**src/rtl/tdm_pkg.sv**
```systemverilog
// Shared definitions for the 4-channel TDM demultiplexer.
//   state_t     : frame alignment state (HUNT / LOCKED)
//   NUM_CH      : number of TDM channels (slots per frame)
//   SLOT_W      : width of the slot index
//   even_parity : returns the bit that makes the word's total parity even
package tdm_pkg;

    typedef enum logic {
        HUNT   = 1'b0,
        LOCKED = 1'b1
    } state_t;

    localparam int NUM_CH = 4;
    localparam int SLOT_W = 2;

    // Callers zero-extend their data to 64 bits; the extra zeros do not change parity.
    function automatic logic even_parity(input logic [63:0] data);
        return ^data;
    endfunction

endpackage

```
**src/rtl/tdm_sync_fsm.sv**
```systemverilog
// Frame alignment tracker for the TDM demultiplexer.
// Owns the HUNT/LOCKED state, the slot counter and the missing-fsync counter.
// Ports:
//   clk, rst_n : clock, asynchronous active-low reset
//   beat       : a sample is present this cycle (din_valid)
//   fsync      : frame sync, only meaningful when beat is high
//   slot       : channel the current beat is steered to (combinational)
//   wr_en      : current beat must be written to channel 'slot' (combinational)
//   locked     : registered, high while in LOCKED
//   sync_err   : combinational, misplaced or missing fsync on this beat
module tdm_sync_fsm
    import tdm_pkg::*;
#(
    parameter int MISS_LIMIT = 2
) (
    input  logic              clk,
    input  logic              rst_n,
    input  logic              beat,
    input  logic              fsync,
    output logic [SLOT_W-1:0] slot,
    output logic              wr_en,
    output logic              locked,
    output logic              sync_err
);

    localparam logic [2:0] LIMIT = 3'(MISS_LIMIT);

    state_t            state_reg, state_next;
    logic [SLOT_W-1:0] slot_reg, slot_next;
    logic [2:0]        miss_reg, miss_next;

    always_ff @(posedge clk or negedge rst_n) begin
        if (!rst_n) begin
            state_reg <= HUNT;
            slot_reg  <= '0;
            miss_reg  <= '0;
        end else begin
            state_reg <= state_next;
            slot_reg  <= slot_next;
            miss_reg  <= miss_next;
        end
    end

    always_comb begin
        state_next = state_reg;
        slot_next  = slot_reg;
        miss_next  = miss_reg;
        slot       = slot_reg;
        wr_en      = 1'b0;
        sync_err   = 1'b0;
        if (beat) begin
            case (state_reg)
                HUNT: begin
                    if (fsync) begin
                        wr_en      = 1'b1;
                        slot       = '0;
                        slot_next  = SLOT_W'(1);
                        miss_next  = '0;
                        state_next = LOCKED;
                    end
                end
                LOCKED: begin
                    wr_en     = 1'b1;
                    slot_next = slot_reg + SLOT_W'(1);
                    if (fsync && slot_reg != '0) begin
                        // Early fsync: realign so this sample becomes slot 0.
                        slot      = '0;
                        slot_next = SLOT_W'(1);
                        sync_err  = 1'b1;
                        miss_next = '0;
                    end else if (fsync) begin
                        miss_next = '0;
                    end else if (slot_reg == '0) begin
                        // Expected fsync is missing; the sample is still captured.
                        sync_err = 1'b1;
                        if (miss_reg + 3'd1 == LIMIT) begin
                            state_next = HUNT;
                            miss_next  = '0;
                            slot_next  = '0;
                        end else begin
                            miss_next = miss_reg + 3'd1;
                        end
                    end
                end
                default: state_next = HUNT;
            endcase
        end
    end

    assign locked = (state_reg == LOCKED);

endmodule

```
**src/rtl/tdm_demux4.sv**
```systemverilog
// 4-channel time-division demultiplexer.
// Steers each valid sample on the shared bus into one of four channel
// registers, aligned to the frame by tdm_sync_fsm. Outputs are one register
// stage behind the input beat.
// Optional feature: define TDM_PARITY_EN to widen din by one even-parity bit
// (MSB); beats with bad parity are not written but still advance the slot.
// Ports:
//   clk, rst_n : clock, asynchronous active-low reset
//   din        : sample (W bits, or W+1 with TDM_PARITY_EN)
//   din_valid  : sample present this cycle
//   fsync      : marks slot 0, qualified by din_valid
//   ch_data    : channel registers, channel n at [n*W +: W]
//   ch_valid   : per-channel one-cycle update pulse
//   frame_done : pulse when slot 3 is written while locked
//   locked     : frame alignment held
//   sync_err   : pulse on misplaced or missing fsync
//   par_err    : pulse on parity failure (constant 0 without TDM_PARITY_EN)
module tdm_demux4
    import tdm_pkg::*;
#(
    parameter int W          = 8,
    parameter int MISS_LIMIT = 2
) (
    input  logic                clk,
    input  logic                rst_n,
`ifdef TDM_PARITY_EN
    input  logic [W:0]          din,
`else
    input  logic [W-1:0]        din,
`endif
    input  logic                din_valid,
    input  logic                fsync,
    output logic [NUM_CH*W-1:0] ch_data,
    output logic [NUM_CH-1:0]   ch_valid,
    output logic                frame_done,
    output logic                locked,
    output logic                sync_err,
    output logic                par_err
);

    logic [SLOT_W-1:0] slot;
    logic              wr_en;
    logic              sync_err_comb;
    logic              par_ok;
    logic              wr;

    logic [W-1:0]      ch_reg [NUM_CH];
    logic [NUM_CH-1:0] ch_valid_reg;
    logic              frame_done_reg;
    logic              sync_err_reg;

    tdm_sync_fsm #(
        .MISS_LIMIT (MISS_LIMIT)
    ) u_sync (
        .clk      (clk),
        .rst_n    (rst_n),
        .beat     (din_valid),
        .fsync    (fsync),
        .slot     (slot),
        .wr_en    (wr_en),
        .locked   (locked),
        .sync_err (sync_err_comb)
    );

`ifdef TDM_PARITY_EN
    logic par_err_reg;

    assign par_ok = (even_parity(64'(din[W-1:0])) == din[W]);

    always_ff @(posedge clk or negedge rst_n) begin
        if (!rst_n) begin
            par_err_reg <= 1'b0;
        end else begin
            par_err_reg <= din_valid && !par_ok;
        end
    end

    assign par_err = par_err_reg;
`else
    assign par_ok  = 1'b1;
    assign par_err = 1'b0;
`endif

    // A bad-parity beat still advances the FSM, it just does not land.
    assign wr = wr_en && par_ok;

    always_ff @(posedge clk or negedge rst_n) begin
        if (!rst_n) begin
            for (int i = 0; i < NUM_CH; i++) begin
                ch_reg[i] <= '0;
            end
            ch_valid_reg   <= '0;
            frame_done_reg <= 1'b0;
            sync_err_reg   <= 1'b0;
        end else begin
            for (int i = 0; i < NUM_CH; i++) begin
                if (wr && slot == SLOT_W'(i)) begin
                    ch_reg[i] <= din[W-1:0];
                end
                ch_valid_reg[i] <= wr && (slot == SLOT_W'(i));
            end
            // Only LOCKED can address slot 3, so no explicit state term is needed.
            frame_done_reg <= wr && (slot == SLOT_W'(NUM_CH - 1));
            sync_err_reg   <= sync_err_comb;
        end
    end

    for (genvar gi = 0; gi < NUM_CH; gi++) begin : g_ch
        assign ch_data[gi*W +: W] = ch_reg[gi];
    end

    assign ch_valid   = ch_valid_reg;
    assign frame_done = frame_done_reg;
    assign sync_err   = sync_err_reg;

endmodule

```
**config.mk**
```make
export PLATFORM = asap7
export DESIGN_NAME = tdm_demux4
export DESIGN_NICKNAME = d
export VERILOG_FILES = /design/src/rtl/tdm_pkg.sv /design/src/rtl/tdm_sync_fsm.sv /design/src/rtl/tdm_demux4.sv
export SDC_FILE = /design/constraint.sdc
export NUM_CORES = 1
export LEC_CHECK = 0
export BUFFER_PORTS_ARGS = -buffer_cell BUFx4_ASAP7_75t_R
export CAP_MARGIN = 20
export CORE_MARGIN = 1.5
export CORE_UTILIZATION = 54
export CORNER = BC
export DETAILED_ROUTE_END_ITERATION = 7
export GPL_ROUTABILITY_DRIVEN = 1
export GPL_TIMING_DRIVEN = 0
export PLACE_DENSITY_LB_ADDON = 0.12
export SYNTH_ARGS = -nofsm -noshare
export SYNTH_HDL_FRONTEND = slang
export SYNTH_SLANG_ARGS = --single-unit
export TNS_END_PERCENT = 5
```
**constraint.sdc**
```tcl
# times in ps, capacitances in fF
create_clock -name clk -period 185 [get_ports clk]
set_input_delay 37 -clock clk [delete_from_list [all_inputs] [get_ports clk]]
set_output_delay 37 -clock clk [all_outputs]
set_load 1 [all_outputs]
```
; ---- Word level (Yosys, flattened, before mapping)
; Index checks and enable logic that the tools add are counted.
[totals]
regBits = 44
in_bits = 12
word_cells = 58
[op_classes]
addsub = 2
eq_ne = 6
muxes = 29
n_bitwise = 1
n_reduce_logical = 10
[op_table]
columns = cell, count
row1 = 2-to-1 mux 2 bit, 8
row2 = 2-to-1 mux 3 bit, 5
row3 = 2-to-1 mux 1 bit, 11
row4 = case mux 2 bit (2 select lines), 2
row5 = case mux 3 bit (2 select lines), 1
row6 = logical AND 1 bit, 5
row7 = "== test 2 bit, second input constant", 2
row8 = zero test 2 bit, 2
row9 = "!= test 4 bit, second input constant", 1
row10 = case mux 1 bit (2 select lines), 2
row11 = "adder 3 x 1 -> 3 bit, second input constant", 1
row12 = "== test 3 x 2 -> 1 bit, second input constant", 1
row13 = AND reduction 3 bit, 1
row14 = "adder 2 x 1 -> 2 bit, second input constant", 1
row15 = "== test 2 x 1 -> 1 bit, second input constant", 1
row16 = "!= test 2 bit, second input constant", 1
row17 = AND reduction 2 bit, 1
row18 = nonzero test 2 bit, 1
row19 = inverter 1 bit, 1

; ---- Depth between registers and ports, before layout
; Gate-level depths: netlist of the first run.
[depth]
word_depth = 7
mapped_depth = 7
depth_no_buf = 5

; ---- Cells and area by module
; From an unflattened synthesis of the first run, not the netlist that was laid out.
[unflattened]
hier_cells = 205
area_unflattened_um2 = 30.399
[by_module_without_submodules]
columns = mod, n_inst, cells_each, area_each_um2, seq_area_each_um2
row1 = tdm_demux4, 1, 160, 24.290, 14.026
row2 = tdm_sync_fsm, 1, 45, 6.109, 2.274

; ---- Worst setup path after synthesis of the first run
; No wires, ideal clock.
[synth_timing]
path_kind = flip-flop to flip-flop
startpoint = register u_sync.state_reg, in the netlist u_sync.locked
endpoint = register ch_reg, in the netlist ch_data[24]
arrival_time_ps = 147.5
required_time_ps = 170.4
slack_ps = 22.8
stages_incl_launch_ff = 6
period_less_slack_ps = 162.2
path_cell_list = DFFASRHQNx1 -> OR2x2 -> OR4x1 -> BUFx3 -> INVx4 -> OA21x2
[synth_between]
elab_chain_cells = 5
[synth_rtl]
columns = element, line_no
row1 = from (decl), tdm_sync_fsm.sv:28  ; state_t state_reg, state_next;
row2 = from (signal assigned), tdm_sync_fsm.sv:38  ; state_reg <= state_next;
row3 = inverter 1 bit, tdm_sync_fsm.sv:52  ; case (state_reg)
row4 = case mux 2 bit (2 select lines), tdm_sync_fsm.sv:52
row5 = 2-to-1 mux 2 bit, tdm_sync_fsm.sv:51  ; if (beat) begin
row6 = == test 2 bit, tdm_demux4.sv:97  ; if (wr && slot == SLOT_W'(i)) begin
row7 = logical AND 1 bit (*), tdm_demux4.sv:97
row8 = "to (signal, indexed assignment)", tdm_demux4.sv:98  ; ch_reg[i] <= din[W-1:0];
row9 = to (decl), tdm_demux4.sv:47  ; logic [W-1:0] ch_reg [NUM_CH];
; Mark *: on every way between the ends. The rest lies on a longest branch, timed or not.
; A chain may end at the register's enable or synchronous reset.

; ---- Worst setup path after layout of the first run
[layout_timing]
startpoint = register u_sync.state_reg, in the netlist u_sync.locked
endpoint = output locked
[layout_rtl]
columns = element, line_no
row1 = to (decl), tdm_demux4.sv:36  ; output logic locked,
; No word-level cell between the ends.

==> results.cfg, run 1 <==
[timing]
setup_viol = 0
fmax_mhz = 5820
hold_slack_ps = 3.29
worst_pin_slew_ps = 83.6
maxSlewViolCount = 0
period_share_pct = 92.8
fin_skew_ps = 4.46
max_slew_margin_pct = 73.9
setup_ws_ps = 13.2
hold_viol = 0
tns_ps = 0
rsz0062_at_grt = no
layout_min_cycle_time_ps = 172

[placement]
io_buffers = 49
hpwl_um = 402
placed_area_um2 = 37.1
pre_cts_slack_ps = 11.0
place_inst = 336
gp_congestion = 0.515

[detailed_routing]
num_vias = 1881
ant_nets = 0
m2Wirelength_um = 191
dr.pass1.iters = 2
wirelength_um = 537
first_iter_violations = 16
dr_wl_m3_um = 265
top_layer_used = M5
wl_per_cell_um = 1.56
vias_per_cell = 5.45
drc_errors = 0
wl_m4_um = 55

[die]
die_area_um2 = 106
row_count = 26
initial_core_util_pct = 56.7
die_w_um = 10.3
coreArea_um2 = 50.8
chipHeight_um = 10.3
pin_count = 52

[worst_setup_path]
worst_setup_path_start_kind = flip-flop
arrival_ps = 135
cp-end-kind = output pin
reg2reg_from = u_sync.locked
crit_fanout = 4
crit_start = u_sync.locked
cpPeakStageDelay_ps = 54
path_cells = INVx1, BUFx4
path_class = flip-flop to output pin
slowest_stage = DFFASRHQNx1
cp_data_required_time_ps = 148

[power]
power.share.switching_pct = 29.5
power_density_nw_per_um2 = 39000
clkPwrFrac_pct = 13.3
leakage_nw = 19.1
peakVddDrop_uv = 7170
p_comb_share_pct = 48.8
p_switching_mw = 0.437
seqPwrFrac_pct = 37.9
p_int_mw = 1.05

[cts]
cts_buffer_depth = 2
clk_latency_ps = 40
cts_tree = built
htree_levels = 2
cts.clk_slew.worst_paths_ps = 29
cts-root-buf = BUFx2
cts_inserted_buffers = 5
cts_resized = 0
cts.sinks = 43

[global_routing]
grt_max_degree = 44
grt_pass1_vias = 1784
grt-ovfl-total = 0
grtUsageTotal_pct = 6.30
grt_pass1_wl_um = 856

[yosys]
async_flop_share_pct = 100
syn-cell-area_um2 = 28.8
synth-seq-area-share_pct = 56.6
ys_warn_count = 1
syn_inst = 193
netlist_top_cells_area = DFFASRHQNx1, AND2x2, AO21x1, INVx1, AO21x2
synthFlopType = DFFASRHQNx1
synth.avg_cell_area_um2 = 0.149
yosysTopAreaCell = DFFASRHQNx1
synth_top_area_share_pct = 56.6
synth-seq-cells = 43
synth_cell_types = 30

[worst_hold_path]
hold_path.class = primary input to asynchronous set/reset pin

[run]
maxCapViolCount = 0

[finish]
stdcell_area_um2 = 38.0
fin_nets = 304
largest_reg_flops = 32
final_common_cell = BUFx4
drive_above_1_share_pct = 43.0
finalNonFillerCells = 345
diodes = 0
syn_to_final_growth_pct = 32.0
mostFrequentLayoutCells = BUFx4, INVx1, DFFASRHQNx1, TIEHIx1, AND2x2
final.fill_count = 262

[outcome]
outcome = finished, final reports clean
[worst paths after layout]
check                           slack (ps)  cells after the start                  to
worst min register to register          43                      1  u_sync.miss_reg[1]
worst min-delay path                     3                      1         ch_data[19]
min in group clk                         6                      2            sync_err
max in group asynchronous              155                      1          ch_data[5]
worst max-delay path                    13                      2              locked
worst max register to register          15                      5         ch_data[24]
[area by class of cell]
cell class / instances / area [um2] / area share (%)
multi-input combinational: 92 / 9.16 / 24.1
tie: 44 / 1.92 / 5.07
timing repair buffer: 50 / 5.09 / 13.4
clock inverter: 1 / 0.0875 / 0.230
buffer: 8 / 0.962 / 2.53
tap: 52 / 1.52 / 3.99
inverter: 48 / 2.27 / 5.99
sequential: 43 / 16.3 / 42.9
clock buffer: 7 / 0.671 / 1.77
[per-stage QoR]
stage	total power [mW]	utilization [%]
2_1_floorplan	1.01	-
3_3_place_gp	1.29	73.1
3_5_place_dp	1.30	73.1
4_1_cts	1.49	74.6
5_1_grt	1.53	74.8
6_report	1.48	74.8
[logic make-up after synthesis]
kind of cell    synth area share (%)
compound gates                  14.0
xor+xnor                       0.557
buf+inv                         11.2
flops                           56.6
other cells                    0.304
simple gates                    17.3
[Yosys cell counts (3+ instances only)]
cell,number
AND2x4,6
NAND2x1,3
BUFx3,3
INVx1,43
OR2x2,4
AND2x2,25
AO21x2,13
INVx4,3
AO21x1,22
OR4x1,3
OA21x2,4
DFFASRHQNx1,43
[per-layer routing]
| layer | vias up | global-route usage (%) |
|---|---|---|
| M2 | 1005 | 12.6 |
| M6 | 0 | 0 |
| M1 | 735 | - |
| M4 | 31 | 2.94 |
| M3 | 110 | 12.8 |
| M7 | - | 0 |
| M5 | 0 | 2.35 |
[critical path, delay by kind of cell (launching register included)]
family	cells	cell delay (ps)
buffers and inverters	2	40
DFF	1	54
[power by group through the flow]
stage | combinational [mW] | sequential (mW) | clock, mW
6_report | 0.724 | 0.561 | 0.197
5_1_grt | 0.757 | 0.568 | 0.208
4_1_cts | 0.727 | 0.564 | 0.199
3_5_place_dp | 0.724 | 0.575 | 0
3_3_place_gp | 0.718 | 0.573 | 0
2_1_floorplan | 0.445 | 0.568 | 0
[timing repair]
action / 4_1_cts / 5_1_grt
setup buffers: 0 / 1
setup endpoints to repair: 0 / 1
hold buffers: 0 / 0
hold endpoints to repair: 0 / 0
Note: power is estimated with default switching activity, not from simulation.
==> run 2, diff against run 1 <==
Settings changed: CORE_UTILIZATION 54 to 45, PLACE_DENSITY set to 0.7, PLACE_DENSITY_LB_ADDON 0.12 to unset.
==> run 2 against run 1 <==
Clock power is 4% higher. Power up 0.46%. Final area is 0.50% higher. Combinational power about the same. Sequential share of layout area shrank 0.21 points. First-iteration DRC count is 100% higher. Wire length is 1.5% higher. Global-route usage shrank 0.74 points. Maximum frequency down 2.4%. Clock-buffer cell count unchanged. Critical path depth stayed put. Die area increased by 14%. Critical path type unchanged. Critical endpoint unchanged.
==> results.cfg, run 2 (synthesized netlist as in run 1, its figures left out) <==
[worst_setup_path]
worst_setup_path_start_kind = flip-flop
cp-end-kind = output pin
crit_start = u_sync.locked
rrSetupSlack_ps = 11
path_buf_inv = 2
cp_data_required_time_ps = 148
arrival_ps = 139
path_class = flip-flop to output pin
slowest_stage = DFFASRHQNx1
crit_fanout = 6
path_cells = INVx1, BUFx4
cpPeakStageDelay_ps = 58
reg2reg_from = u_sync.locked
cp_top_family = flip-flops

[timing]
setup_viol = 0
hold_viol = 0
max_slew_margin_pct = 70.4
worst_pin_slew_ps = 94.9
setup_ws_ps = 8.95
tns_ps = 0
layout_min_cycle_time_ps = 176
fmax_mhz = 5680
period_share_pct = 95.2
rsz0062_at_grt = no
fin_skew_ps = 3.64
maxSlewViolCount = 0

[detailed_routing]
drc_errors = 0
first_iter_violations = 32
ant_nets = 0
wirelength_um = 545
dr.pass1.iters = 3
vias_per_cell = 5.51
wl_per_cell_um = 1.56
num_vias = 1927

[global_routing]
grt_pass1_wl_um = 858
grtUsageTotal_pct = 5.55
grt-ovfl-total = 0
grt_pass1_vias = 1801
grt_max_degree = 44

[cts]
cts.clk_slew.worst_paths_ps = 26
cts-root-buf = BUFx2
clk_latency_ps = 40
cts_tree = built
cts_buffer_depth = 2
htree_levels = 2
cts.sinks = 43
cts_hold_buf = 0
cts_inserted_buffers = 5
cts_resized = 0

[die]
die_w_um = 11.0
chipHeight_um = 11.0
die_area_um2 = 121
pin_count = 52
coreArea_um2 = 62.2
initial_core_util_pct = 46.3
row_count = 29

[finish]
diodes = 0
multiInputGateArea_um2 = 9.16
fin_nets = 304
largest_reg_flops = 32
mostFrequentLayoutCells = BUFx4, INVx1, DFFASRHQNx1, TIEHIx1, AND2x2
drive_above_1_share_pct = 42.8
final_common_cell = BUFx4
final-seq-area_um2 = 16.3
syn_to_final_growth_pct = 32.6
final.fill_count = 347

[placement]
gp_congestion = 0.512
hpwl_um = 414
io_buffers = 49
pre_cts_slack_ps = 11.9

[outcome]
outcome = finished, final reports clean

[power]
leakage_nw = 19.2
total_power_mw = 1.49
power_density_nw_per_um2 = 39000
peakVddDrop_uv = 6880

[run]
maxCapViolCount = 0

[worst_hold_path]
hold_path.class = primary input to asynchronous set/reset pin
==> run 2: cell types whose count changed in the layout (fill, tap and decap cells not counted), sizes merged <==
cell,delta
INV,-1
==> run 2: per-layer routing <==
metal	routed length [um]	GRT usage (%)	vias up
M5	20	1.70	0
M2	215	12.3	1027
M6	0	0	0
M7	0	0	-
M4	45	2.07	33
M3	263	11.1	133
M1	-	-	734
==> run 2: final cells by class <==
cell class | count | area share (%)
clock buffer | 7 | 2.02
timing repair buffer | 50 | 13.3
multi-input combinational | 92 | 24.0
tap | 58 | 4.43
inverter | 48 | 5.96
buffer | 8 | 2.52
tie | 44 | 5.04
sequential | 43 | 42.7
==> run 2: through the flow <==
stage	hold WS [ps]	util, %	std cells	instance area, um2
finish	3.00	61.4	350	38.2
CTS	6.51	61.3	349	38.1
global route	2.08	61.4	350	38.2
global placement	41.4	60.0	342	37.3
floorplan	20.1	-	235	30.6
detailed placement	41.7	60.0	342	37.3
==> run 2: final timing paths <==
path	end	cells past startpoint
hold reg to reg	u_sync.miss_reg[1]	1
max in group asynchronous	ch_valid[0]	1
min in group clk	sync_err	2
setup reg to reg	ch_data[24]	5
hold / removal	ch_data[15]	1
setup / recovery	locked	2
==> run 2: power by group <==
part	switching [mW]	total, mW	leakage (nW)	internal [mW]
Sequential	0.0534	0.562	4.85	0.509
Combinational	0.269	0.722	13.7	0.453
Clock	0.107	0.205	0.598	0.0976
==> run 2: timing repair <==
action                                  in CTS  in global routing
hold endpoints to repair                     0                  0
setup buffers                                0                  1
endpoints found under the setup margin       0                  1
==> run 3, diff against run 2 <==
Settings changed: CAP_MARGIN 20 to 0, PLACE_DENSITY 0.7 to 0.69, SYNTH_HIERARCHICAL set to 1, SYNTH_MINIMUM_KEEP_SIZE set to 0.
==> run 3 against run 2 <==
First-iteration DRC count up 19%. Clock-buffer cell count unchanged. Power grew 9.7%. Register-to-register slack worse by 7 ps. Largest power group unchanged. Highest routed layer unchanged.
==> results.cfg, run 3 <==
[outcome]
outcome = finished, final reports clean

[yosys]
synth_top_area_share_pct = 53.6
synthAdderAreaFrac_pct = 0
synth_cell_types = 36
synth-seq-area-share_pct = 53.6
synth_compound_area_share_pct = 14.7
synth.avg_cell_area_um2 = 0.148
syn-cell-area_um2 = 30.4
synth-simple-area-share_pct = 19.2
synth-seq-cells = 43
synthFlopType = DFFASRHQNx1
synth_commonest_cells = INVx1, DFFASRHQNx1, OA21x2, OR3x1
post-synth-top-count-cell = INVx1
synth_comb_area_leader = simple AND/OR/NAND/NOR gates
netlist_top_cells_area = DFFASRHQNx1, OA21x2, INVx1, AND4x1, OR4x1
synth_xor_area_share_pct = 0.528
ys_warn_count = 33
syn_inst = 205
async_flop_share_pct = 100
yosysTopAreaCell = DFFASRHQNx1

[power]
leakage_nw = 20.1
p_comb_share_pct = 49.7
clkPwrFrac_pct = 12.6
seqPwrFrac_pct = 37.7
p_switching_mw = 0.507
peakVddDrop_uv = 7120
p_int_mw = 1.13
power_density_nw_per_um2 = 41000
power.share.switching_pct = 31.0

[global_routing]
grt-ovfl-total = 0
use_m4_pct = 2.15
grtUsageTotal_pct = 5.78
grt_use_m2_pct = 12.9
grt_max_degree = 44
grt_pass1_wl_um = 925
top_usage_layer = M2
use_m3_pct = 11.3
grt_pass1_vias = 1939

[placement]
gp_congestion = 0.523
hpwl_um = 446
io_buffers = 48
place_inst = 352

[detailed_routing]
m2Wirelength_um = 222
wirelength_um = 577
wl_m4_um = 52
ant_nets = 0
dr.pass1.iters = 2
wl_per_cell_um = 1.59
num_vias = 2141
first_iter_violations = 38
dr_wl_m3_um = 278
vias_per_cell = 5.91
drc_errors = 0

[timing]
fin_skew_ps = 3.45
hold_slack_ps = 5.45
worst_pin_slew_ps = 78.3
layout_min_cycle_time_ps = 180
max_slew_margin_pct = 75.5
period_share_pct = 97.4
fmax_mhz = 5550
maxSlewViolCount = 0
hold_viol = 0
rsz0062_at_grt = no
setup_viol = 0

[cts]
cts.sinks = 43
cts-root-buf = BUFx2
htree_levels = 2
cts_inserted_buffers = 5
cts.clk_slew.worst_paths_ps = 28
clk_latency_ps = 39
cts_buffer_depth = 2
cts_resized = 0
cts_tree = built
cts_hold_buf = 0

[finish]
final.fill_count = 376
diodes = 0
syn_to_final_growth_pct = 31.2
drive_above_1_share_pct = 39.1
fin_nets = 316
largest_reg_flops = 32
mostFrequentLayoutCells = BUFx4, INVx1, DFFASRHQNx1, TIEHIx1, OA21x2
multiInputGateArea_um2 = 10.5
final-seq-area_um2 = 16.3
final_common_cell = BUFx4
finalNonFillerCells = 362

[die]
die_w_um = 11.2
chipHeight_um = 11.2
coreArea_um2 = 63.8
die_area_um2 = 126
row_count = 29
initial_core_util_pct = 47.6
pin_count = 52

[worst_setup_path]
rrSetupSlack_ps = 5
reg2reg_depth = 6
cp_data_required_time_ps = 213
crit_fanout = 10
path_class = flip-flop to flip-flop
cp-end-kind = flip-flop
arrival_ps = 208
worst_setup_path_start_kind = flip-flop
timing.rr.end = ch_data[0]
reg2reg_from = u_sync/locked

[worst_hold_path]
hold_path.class = primary input to asynchronous set/reset pin

[run]
maxCapViolCount = 0
[run 3: cell types whose count changed in the layout (fill, tap and decap cells not counted), moves of 3 or more]
cell    previous run  this run
INVx4              3         0
NOR2x1             1         4
AND4x1             1         9
OR4x1              3         9
AO21x2            13         6
AND2x2            25         1
AO21x1            22         8
OR3x1              2        10
OR2x2              4         1
OA21x2             4        22
[run 3: power groups by stage]
stage,Clock (mW),Sequential [mW],Combinational [mW]
after floorplan,0,0.628,0.484
after global placement,0,0.632,0.794
after detailed placement,0,0.634,0.798
after CTS,0.208,0.623,0.810
after global routing,0.217,0.624,0.853
final,0.206,0.617,0.811
[run 3: per-layer routing]
| layer | vias up | share of wire (%) |
|---|---|---|
| M3 | 128 | 48 |
| M4 | 36 | 9.0 |
| M6 | 0 | 0 |
| M2 | 1171 | 38 |
| M5 | 0 | 4.0 |
| M7 | - | 0 |
| M1 | 806 | - |
[run 3: worst max path at each step]
stage / startpoint / end / slack, ps / cells past startpoint
floorplan: din_valid / ch_data[10] / 4 / 7
global placement: din_valid / ch_data[10] / -7 / 7
detailed placement: din_valid / ch_data[12] / -8 / 7
CTS: u_sync/slot_reg[1] / ch_data[24] / 5 / 6
global route: u_sync/locked / ch_data[5] / 0.5 / 6
finish: u_sync/locked / ch_data[0] / 5 / 6
[run 3: critical path, stage by stage, from the launching register on]
cell	delay [ps]
DFFASRHQNx1	60
INVx5	9
OA21x2	24
BUFx6f	19
AND3x1	18
BUFx3	19
OA21x2	18
[run 3: kinds of logic (layout without fill, tap and decap cells)]
| group | count (synthesis) | count (layout) |
|---|---|---|
| xor gates and xnor gates | 1 | 1 |
| AOI/OAI and AO/OA | 43 | 43 |
| buffers and inverters | 61 | 119 |
| DFF | 43 | 43 |
| other | 3 | 44 |
| and+or+nand+nor | 54 | 54 |
[run 3: cell type report]
type | instances | area share [%]
Clock buffer | 7 | 1.94
Buffer | 12 | 3.00
Timing Repair Buffer | 51 | 13.1
Tap cell | 58 | 4.24
Multi-Input combinational cell | 98 | 26.3
Sequential cell | 43 | 40.9
Tie cell | 44 | 4.83
Inverter | 49 | 5.78
[run 3: repair_timing]
action                     CTS  global route
setup endpoints to repair    8             2
pin swaps                    1             1
setup buffers                2             1
[run 3: metrics by stage]
| stage | setup slack [ps] | total power [mW] | setup TNS [ps] | utilization, % | area (um2) |
|---|---|---|---|---|---|
| final | 4.72 | 1.63 | 0 | 62.5 | 39.9 |
| after global routing | 0.484 | 1.69 | 0 | 62.5 | 39.9 |
| after CTS | 4.95 | 1.64 | 0 | 62.3 | 39.8 |
| after detailed placement | -7.71 | 1.43 | -106 | 60.7 | 38.8 |
| after global placement | -6.78 | 1.43 | -90.5 | 60.7 | 38.8 |
| after floorplan | 3.98 | 1.11 | 0 | - | 32.2 |
